===== config.mk =====
export PLATFORM = ihp-sg13g2
export DESIGN_NAME = fp_add_arbiter
export DESIGN_NICKNAME = d
export VERILOG_FILES = /design/src/rtl/fp_add_arbiter.sv
export SDC_FILE = /design/constraint.sdc
export NUM_CORES = 1
export LEC_CHECK = 0
export BUFFER_PORTS_ARGS = -buffer_cell sg13g2_buf_2
export CAP_MARGIN = 30
export CORE_MARGIN = 17
export CORE_UTILIZATION = 45
export CTS_CLUSTER_DIAMETER = 40
export DETAILED_ROUTE_END_ITERATION = 7
export PLACE_DENSITY = 0.7
export RECOVER_POWER = 25
export SLEW_MARGIN = 10
export SYNTH_ARGS = -nofsm -noshare
export SYNTH_HDL_FRONTEND = slang
export SYNTH_SLANG_ARGS = --single-unit

===== constraint.sdc =====
create_clock -name clk -period 1.77 [get_ports clk]
set_input_delay 0.0885 -clock clk [delete_from_list [all_inputs] [get_ports clk]]
set_output_delay 0.0885 -clock clk [all_outputs]
set_load 0.05 [all_outputs]

===== src/rtl/fp_add_arbiter.sv =====
// fp_add_arbiter: round-robin sharing of one non-stallable pipelined FP add/sub core
// among NREQ requesters, with credit-protected per-requester response FIFOs.
module fp_add_arbiter #(
    parameter int NREQ      = 4,
    parameter int ADDER_LAT = 4,
    parameter int RSP_DEPTH = 2
) (
    input  logic               clk,
    input  logic               reset,
    input  logic [NREQ-1:0]    req_valid,
    output logic [NREQ-1:0]    req_ready,
    input  logic [NREQ-1:0]    req_mode,
    input  logic [32*NREQ-1:0] req_a,
    input  logic [32*NREQ-1:0] req_b,
    output logic [NREQ-1:0]    rsp_valid,
    input  logic [NREQ-1:0]    rsp_ready,
    output logic [32*NREQ-1:0] rsp_data,
    output logic [31:0]        add_a,
    output logic [31:0]        add_b,
    output logic               add_mode,
    input  logic [31:0]        add_result,
    output logic               busy
);
    localparam int IW   = $clog2(NREQ);
    localparam int CW   = $clog2(RSP_DEPTH + 1);
    localparam int PW   = (RSP_DEPTH > 1) ? $clog2(RSP_DEPTH) : 1;
    localparam int NTAG = ADDER_LAT + 1;

    logic [IW-1:0]   rr_ptr_r;
    logic [CW-1:0]   credit_r [NREQ];
    logic [NTAG-1:0] tag_valid_r;
    logic [IW-1:0]   tag_id_r [NTAG];
    logic [31:0]     mem_r [NREQ][RSP_DEPTH];
    logic [PW-1:0]   rd_ptr_r [NREQ];
    logic [PW-1:0]   wr_ptr_r [NREQ];
    logic [CW-1:0]   count_r [NREQ];

    logic [NREQ-1:0] eligible_s;
    logic [NREQ-1:0] grant_s;
    logic [NREQ-1:0] push_s;
    logic [NREQ-1:0] pop_s;
    logic            found_s;
    logic [IW-1:0]   grant_id_s;
    logic [IW:0]     cand_s;

    function automatic logic [PW-1:0] ptr_inc(input logic [PW-1:0] p);
        if (p == PW'(RSP_DEPTH - 1)) begin
            return '0;
        end else begin
            return p + PW'(1);
        end
    endfunction

    // First eligible requester at or after rr_ptr, wrapping; credit-less requesters are skipped.
    always_comb begin
        eligible_s = '0;
        found_s    = 1'b0;
        grant_id_s = '0;
        cand_s     = '0;
        grant_s    = '0;
        for (int i = 0; i < NREQ; i++) begin
            eligible_s[i] = req_valid[i] && (credit_r[i] != '0);
        end
        for (int k = 0; k < NREQ; k++) begin
            cand_s = {1'b0, rr_ptr_r} + (IW+1)'(k);
            if (cand_s >= (IW+1)'(NREQ)) begin
                cand_s = cand_s - (IW+1)'(NREQ);
            end else begin
                cand_s = cand_s;
            end
            if (!found_s && eligible_s[cand_s[IW-1:0]]) begin
                found_s    = 1'b1;
                grant_id_s = cand_s[IW-1:0];
            end else begin
                found_s = found_s;
            end
        end
        if (found_s && !reset) begin
            grant_s[grant_id_s] = 1'b1;
        end else begin
            grant_s = '0;
        end
    end

    assign req_ready = grant_s;

    // Operand registers feeding the core and the round-robin pointer.
    always_ff @(posedge clk) begin
        if (reset) begin
            rr_ptr_r <= '0;
            add_a    <= 32'h0;
            add_b    <= 32'h0;
            add_mode <= 1'b0;
        end else if (found_s) begin
            rr_ptr_r <= (grant_id_s == IW'(NREQ - 1)) ? '0 : grant_id_s + IW'(1);
            add_a    <= req_a[32*grant_id_s +: 32];
            add_b    <= req_b[32*grant_id_s +: 32];
            add_mode <= req_mode[grant_id_s];
        end
    end

    // Credits: a grant and a pop in the same cycle cancel out.
    always_ff @(posedge clk) begin
        for (int i = 0; i < NREQ; i++) begin
            if (reset) begin
                credit_r[i] <= CW'(RSP_DEPTH);
            end else if (grant_s[i] && !pop_s[i]) begin
                credit_r[i] <= credit_r[i] - CW'(1);
            end else if (!grant_s[i] && pop_s[i]) begin
                credit_r[i] <= credit_r[i] + CW'(1);
            end
        end
    end

    // Tag pipeline; the last stage lines up with add_result.
    always_ff @(posedge clk) begin
        if (reset) begin
            tag_valid_r <= '0;
            for (int s = 0; s < NTAG; s++) begin
                tag_id_r[s] <= '0;
            end
        end else begin
            tag_valid_r <= {tag_valid_r[NTAG-2:0], found_s};
            tag_id_r[0] <= grant_id_s;
            for (int s = 1; s < NTAG; s++) begin
                tag_id_r[s] <= tag_id_r[s-1];
            end
        end
    end

    // FIFO status, head data, push/pop decode and busy.
    always_comb begin
        push_s    = '0;
        pop_s     = '0;
        rsp_valid = '0;
        rsp_data  = '0;
        for (int i = 0; i < NREQ; i++) begin
            push_s[i]             = tag_valid_r[NTAG-1] && (tag_id_r[NTAG-1] == IW'(i));
            rsp_valid[i]          = (count_r[i] != '0);
            pop_s[i]              = rsp_valid[i] && rsp_ready[i];
            rsp_data[32*i +: 32]  = rsp_valid[i] ? mem_r[i][rd_ptr_r[i]] : 32'h0;
        end
        busy = (|tag_valid_r) || (|rsp_valid);
    end

    // Per-requester response FIFOs; contents are discarded on reset.
    always_ff @(posedge clk) begin
        for (int i = 0; i < NREQ; i++) begin
            if (reset) begin
                rd_ptr_r[i] <= '0;
                wr_ptr_r[i] <= '0;
                count_r[i]  <= '0;
            end else begin
                if (push_s[i]) begin
                    mem_r[i][wr_ptr_r[i]] <= add_result;
                    wr_ptr_r[i]           <= ptr_inc(wr_ptr_r[i]);
                end
                if (pop_s[i]) begin
                    rd_ptr_r[i] <= ptr_inc(rd_ptr_r[i]);
                end
                if (push_s[i] && !pop_s[i]) begin
                    count_r[i] <= count_r[i] + CW'(1);
                end else if (!push_s[i] && pop_s[i]) begin
                    count_r[i] <= count_r[i] - CW'(1);
                end
            end
        end
    end

endmodule

==> results of run 1 <==
-- metrics by stage --
step           cell area [sq um]  std cells
5_1_grt                    51880       3246
2_1_floorplan              37020       2220
3_5_place_dp               41340       2769
6_report                   51880       3246
3_3_place_gp               41330       2767
4_1_cts                    51490       3223
-- cells by family (layout without fill, tap and decap cells) --
logic type	count (synthesis)	in the layout	synth area share, %
compound gates	485	485	13.95
other cells	1	362	0.02110
xor+xnor	22	22	0.9283
buf+inv	258	1284	7.474
flops	362	362	51.55
mux	263	263	13.87
simple gates	468	468	12.20
-- power groups by stage --
stage,Sequential (W),Clock [W],Combinational [W]
after CTS,0.0128,0.0126,0.00533
final,0.0129,0.0125,0.00620
after detailed placement,0.0129,0,0.00484
after global routing,0.0129,0.0130,0.00644
after global placement,0.0128,0,0.00473
after floorplan,0.0136,0,0.00293
-- path summary, 6_finish.rpt --
check,slack (ns),to,cells past startpoint,start
worst max register to register,-0.002,add_b[13],12,credit_r[1][1]
worst min-delay path,0.04,add_b[0],4,req_b[32]
worst max-delay path,-0.002,add_b[13],12,credit_r[1][1]
worst min register to register,0.25,tag_id_r[0][8],1,tag_id_r[0][6]
-- cell type report --
class,count,area [sq um],share of cell area (%)
clock buffer,120,5030,9.695
clock inverter,31,214.1,0.4127
inverter,47,257.6,0.4966
multi-input combinational,1238,14140,27.26
sequential,362,17740,34.20
tie,362,2627,5.064
timing repair buffer,1086,11860,22.87
-- repair_timing --
item / CTS / global route
setup buffers: 10 / 24
pin swaps: 6 / 14
setup endpoints to repair: 7 / 95
hold buffers: 293 / 1
endpoints found under the hold margin: 333 / 1
gates resized for setup: 13 / 83
-- cell usage after synthesis --
| library cell | n | share of area (%) |
|---|---|---|
| xnor2_1 | 14 | 0.59 |
| buf_8 | 25 | 1.7 |
| a21oi_2 | 10 | 0.42 |
| and3_1 | 68 | 2.5 |
| and2_1 | 5 | 0.13 |
| o21ai_1 | 144 | 3.8 |
| a22oi_1 | 1 | 0.032 |
| nand3_1 | 5 | 0.13 |
| buf_2 | 55 | 1.5 |
| nand4_1 | 2 | 0.063 |
| a21oi_1 | 255 | 6.7 |
| nor2b_1 | 23 | 0.61 |
| nand2b_1 | 171 | 4.5 |
| tiehi | 1 | 0.021 |
| nor3_1 | 12 | 0.32 |
| a221oi_1 | 39 | 1.6 |
| inv_2 | 1 | 0.021 |
| dfrbpq_1 | 362 | 52 |
| buf_16 | 3 | 0.40 |
| nor2_1 | 28 | 0.59 |
| nand2_1 | 143 | 3.0 |
| nor2b_2 | 1 | 0.037 |
| or2_1 | 6 | 0.16 |
| mux2_1 | 263 | 14 |
| nor4_1 | 2 | 0.063 |
| buf_1 | 106 | 2.2 |
| buf_4 | 22 | 0.93 |
| a21o_1 | 36 | 1.3 |
| xor2_1 | 8 | 0.34 |
| nand2_2 | 2 | 0.063 |
| inv_1 | 46 | 0.73 |
-- critical path, stage by stage (launching register included) --
cell and delay [ns]:
dfrbpq_2 0.20, o21ai_1 0.07, buf_2 0.10, buf_1 0.09
buf_1 0.09, a221oi_1 0.16, buf_2 0.17, buf_2 0.12
buf_8 0.09, buf_1 0.11, and3_1 0.17, o21ai_1 0.11
a21oi_1 0.14
-- sequential cells by signal, summed over array words and instances (netlist names) --
name         flops
count_r          8
add_mode         1
tag_id_r        10
rd_ptr_r         4
wr_ptr_r         4
rr_ptr_r         2
add_b           32
add_a           32
tag_valid_r      5
mem_r          256
credit_r         8
-- layer usage --
layer	wire, um	track usage, %	vias up
Metal1	-	-	9047
Metal2	51170	33.04	9012
Metal3	46280	21.11	1431
Metal4	12680	2.811	122
Metal5	1219	0.3580	-
==> results.py, run 1 <==
metrics = {
    "power": {
        "power.total_w": 0.03162,
        "internal_power_w": 0.02395,
        "power_density_nw_per_um2": 609.4,
        "p_clk_share_pct": 39.7,
        "switching_share_pct": 24.25,
        "worst_ir_drop_vdd_mv": 11.28,
        "pwr-share-comb_pct": 19.6,
        "p_sw_w": 0.007668,
        "p_leak_nw": 1961,
        "seqPwrFrac_pct": 40.7,
    },
    "setup_path": {
        "critPathLaunchType": "flip-flop",
        "worstPathArrival_ns": 2.03,
        "worstPathRequired_ns": 2.03,
        "worstSetupPathType": "flip-flop to flip-flop",
        "end_kind": "flip-flop",
        "crit_fanout": 8,
    },
    "finish": {
        "final_cell_mix": "470 x buf_2, 362 x tiehi, 356 x dfrbpq_1",
        "finish.net_count": 3493,
        "synthToLayoutAreaGrowth_pct": 50.81,
        "antenna_cells": 0,
        "final_layout_size_suffix_gt1_share_pct": 20.92,
        "post-route-util_pct": 69.07,
        "layout_commonest_cell": "buf_2",
        "n_fill_cell": 3186,
    },
    "detailed_routing": {
        "drtIter0Drc": 1906,
        "wire_per_inst_um": 34.30,
        "vias": 19612,
        "drt_wl_total_um": 111300,
        "drc": 0,
        "dr.pass1.iters": 5,
        "drtAntennaViolNets": 0,
        "vias_per_cell": 6.042,
    },
    "outcome": {
        "violations": "max-fanout violations, negative setup slack",
        "status": "complete, but fails checks",
    },
    "timing": {
        "hold_viol_final": 0,
        "fin_crit_sh_pct": 100.1,
        "maxSlewViolCount": 0,
        "period_needed_ns": 1.772,
        "setup_ws_ns": -0.002068,
        "holdWs_ns": 0.04340,
        "worst_clock_skew_ns": 0.009822,
        "tns_ns": -0.002068,
        "max_freq_mhz": 564.3,
        "slew-limit-headroom_pct": 86.15,
        "setup_viol": 1,
        "drv_fanout": 1,
        "tightestPinTransition_ns": 0.3472,
        "rsz0062_at_grt": "yes",
    },
    "yosys": {
        "syn_avg_cell_area_sq_um": 18.50,
        "ys_ff_latch": 362,
        "netlist_area_sq_um": 34400,
        "syn_inst": 1859,
        "yosys_warnings": 2,
        "ys_types": 31,
        "yosysSeqAreaShare_pct": 51.55,
    },
    "global_routing": {
        "grt_max_degree": 17,
        "grt.total_usage_pct": 13.95,
        "grt_pass1_vias": 19782,
        "antenna_found_initial": 0,
        "grt_pass1_wl_um": 155100,
        "grt.overflow.total": 0,
    },
    "floorplanning": {
        "die_h_um": 310.5,
        "ioPinCount": 504,
        "dieArea_sq_um": 96400,
        "core_sq_um": 75120,
        "rows": 72,
        "n_tap_cell": 0,
        "initial_utilization_pct": 45.79,
        "die_x_um": 310.5,
    },
    "placed_design": {
        "hpwlAfterDp_um": 69790,
        "gp_congestion": 0.6719,
        "pre_cts_ws_ns": 0.001844,
        "numPortBuffers": 503,
    },
    "clock_network": {
        "clock-sinks": 362,
        "clkTransAtPathRegs_ns": 0.02,
        "cts_tree": "done",
        "root_buffer": "buf_8",
        "cts.htree.levels": 4,
        "numCtsBuffers": 94,
        "worstSkewPairLatency_ns": 0.41,
        "cts.path.max_buffers": 3,
    },
    "run": {
        "cap_violations": 0,
    },
    "min_path": {
        "hold_class": "input pin to flip-flop",
    },
}
No activity file was read; power rests on OpenSTA's default activity.
==> inputs of run 2 (changes only) <==
Settings changed: CORE_ASPECT_RATIO from default to 0.7.
==> results.py, run 2 (synthesized netlist as in run 1, its figures left out) <==
metrics = {
    "outcome": {
        "status": "complete, but fails checks",
        "violations": "max-fanout violations",
    },
    "finish": {
        "antenna_cells": 0,
        "regArea_sq_um": 17730,
        "n_fill_cell": 3567,
        "layout_commonest_cell": "buf_2",
        "stdcell_count": 3014,
        "multi_input_area_sq_um": 14100,
        "synthToLayoutAreaGrowth_pct": 39.93,
        "largest_reg_flops": 256,
        "final_layout_size_suffix_gt1_share_pct": 22.06,
        "finish.net_count": 3259,
        "final_cell_mix": "487 x buf_2, 362 x dfrbpq_1, 362 x tiehi",
        "post-route-util_pct": 64.36,
    },
    "setup_path": {
        "critPathLaunchType": "flip-flop",
        "worstPathArrival_ns": 1.90,
        "startpoint": "credit_r[2][0]",
        "cpPeakStageDelay_ns": 0.22,
        "end_kind": "flip-flop",
        "worst_path_max_delay_cell": "dfrbpq_1",
        "path_cells": "o21ai_1 > buf_2 > buf_1 > and2_1 > a221oi_1 > buf_4 > buf_2 > buf_1 > nand2b_1 > a21o_1 > o21ai_1",
        "worstPathRequired_ns": 1.96,
        "r2r_start": "credit_r[2][0]",
        "crit_fanout": 7,
        "worstSetupPathType": "flip-flop to flip-flop",
    },
    "timing": {
        "max_freq_mhz": 584.7,
        "maxSlewViolCount": 0,
        "slew-limit-headroom_pct": 86.90,
        "rsz0062_at_grt": "yes",
        "period_needed_ns": 1.710,
        "hold_viol_final": 0,
        "setup_ws_ns": 0.05972,
        "drv_fanout": 1,
        "setup_viol": 0,
        "fin_crit_sh_pct": 96.63,
        "tightestPinTransition_ns": 0.3286,
        "worst_clock_skew_ns": 0.01814,
    },
    "detailed_routing": {
        "dr.pass1.iters": 5,
        "vias_per_cell": 5.696,
        "drtAntennaViolNets": 0,
        "vias": 17168,
        "wl_metal4_um": 4841,
        "wl_metal2_um": 49530,
        "drc": 0,
        "wl_metal3_um": 36540,
        "drt_wl_total_um": 90970,
        "drtIter0Drc": 1009,
        "wire_per_inst_um": 30.18,
    },
    "power": {
        "power.total_w": 0.03018,
        "worst_ir_drop_vdd_mv": 11.64,
        "p_leak_nw": 2067,
        "power_density_nw_per_um2": 627.1,
    },
    "run": {
        "cap_violations": 0,
    },
    "global_routing": {
        "grt_pass1_vias": 17453,
        "grt_max_degree": 17,
        "grt.overflow.total": 0,
        "grt.total_usage_pct": 11.69,
        "grtUsagemetal2_pct": 29.62,
        "grt_pass1_wl_um": 131200,
        "antenna_found_initial": 0,
        "grt_use_metal3_pct": 17.70,
        "use_metal4_pct": 0.7696,
        "grt.busiest_layer": "Metal2",
    },
    "clock_network": {
        "clkTransAtPathRegs_ns": 0.02,
        "cts_tree": "done",
        "clock-sinks": 362,
        "cts.htree.levels": 4,
        "root_buffer": "buf_16",
        "numCtsBuffers": 82,
        "cts.path.max_buffers": 3,
        "worstSkewPairLatency_ns": 0.33,
    },
    "floorplanning": {
        "ioPinCount": 504,
        "die_h_um": 265.3,
        "rows": 60,
        "dieArea_sq_um": 96700,
        "initial_utilization_pct": 45.99,
        "n_tap_cell": 0,
        "core_sq_um": 74790,
        "die_x_um": 364.5,
    },
    "placed_design": {
        "pre_cts_ws_ns": 0.04840,
        "dp.cells": 2761,
        "gp_congestion": 0.5371,
        "numPortBuffers": 503,
        "hpwlAfterDp_um": 71690,
    },
    "min_path": {
        "hold_class": "input pin to flip-flop",
        "hold_path.startpoint": "req_a[111]",
    },
}
## run 2: power by group
group | total, W | switching (W) | internal [W]
clock | 0.0123 | 0.00333 | 0.00893
combinational | 0.00511 | 0.00311 | 0.00200
sequential | 0.0128 | 0.000426 | 0.0124
total | 0.0302 | 0.00687 | 0.0233
## run 2: path summary, 6_finish.rpt
path	end	slack (ns)	cells after the start
hold / removal	add_a[15]	0.03	3
hold reg to reg	tag_id_r[0][2]	0.26	1
setup reg to reg	add_a[18]	0.06	11
setup / recovery	add_a[18]	0.06	11
## run 2: final cells by class
cell class | instances | share of cell area [%]
Sequential cell | 362 | 36.84
Multi-Input combinational cell | 1238 | 29.29
Timing Repair Buffer | 864 | 17.27
Clock buffer | 117 | 10.26
Tie cell | 362 | 5.458
Inverter | 47 | 0.5353
Clock inverter | 24 | 0.3430
## run 2: repair_timing
| action | 4_1_cts | 5_1_grt |
|---|---|---|
| hold endpoints to repair | 74 | 52 |
| setup buffers | 5 | 13 |
| pin swaps | 4 | 7 |
| hold buffers | 80 | 14 |
| setup endpoints to repair | 4 | 14 |
| gates resized for setup | 4 | 20 |
## run 2: per-stage QoR
stage	hold slack [ns]	TNS [ns]	cell area [sq um]
floorplan	0.1964	0	37020
global placement	0.2515	0	41390
detailed placement	0.2506	0	41400
CTS	0.0004726	0	47850
global route	0.001546	-0.07598	48130
finish	0.03426	0	48130
## run 2: per-layer routing
layer,share of wire [%],vias up
Metal1,-,8563
Metal2,54,7953
Metal3,40,642
Metal4,5.3,10
Metal5,0.059,-
## run 2: worst max-delay path, delay by kind of cell (launching register included)
family	cells	cell delay [ns]
buffers and inverters	5	0.66
AOI/OAI and AO/OA	4	0.47
and+or+nand+nor	2	0.24
DFF	1	0.22
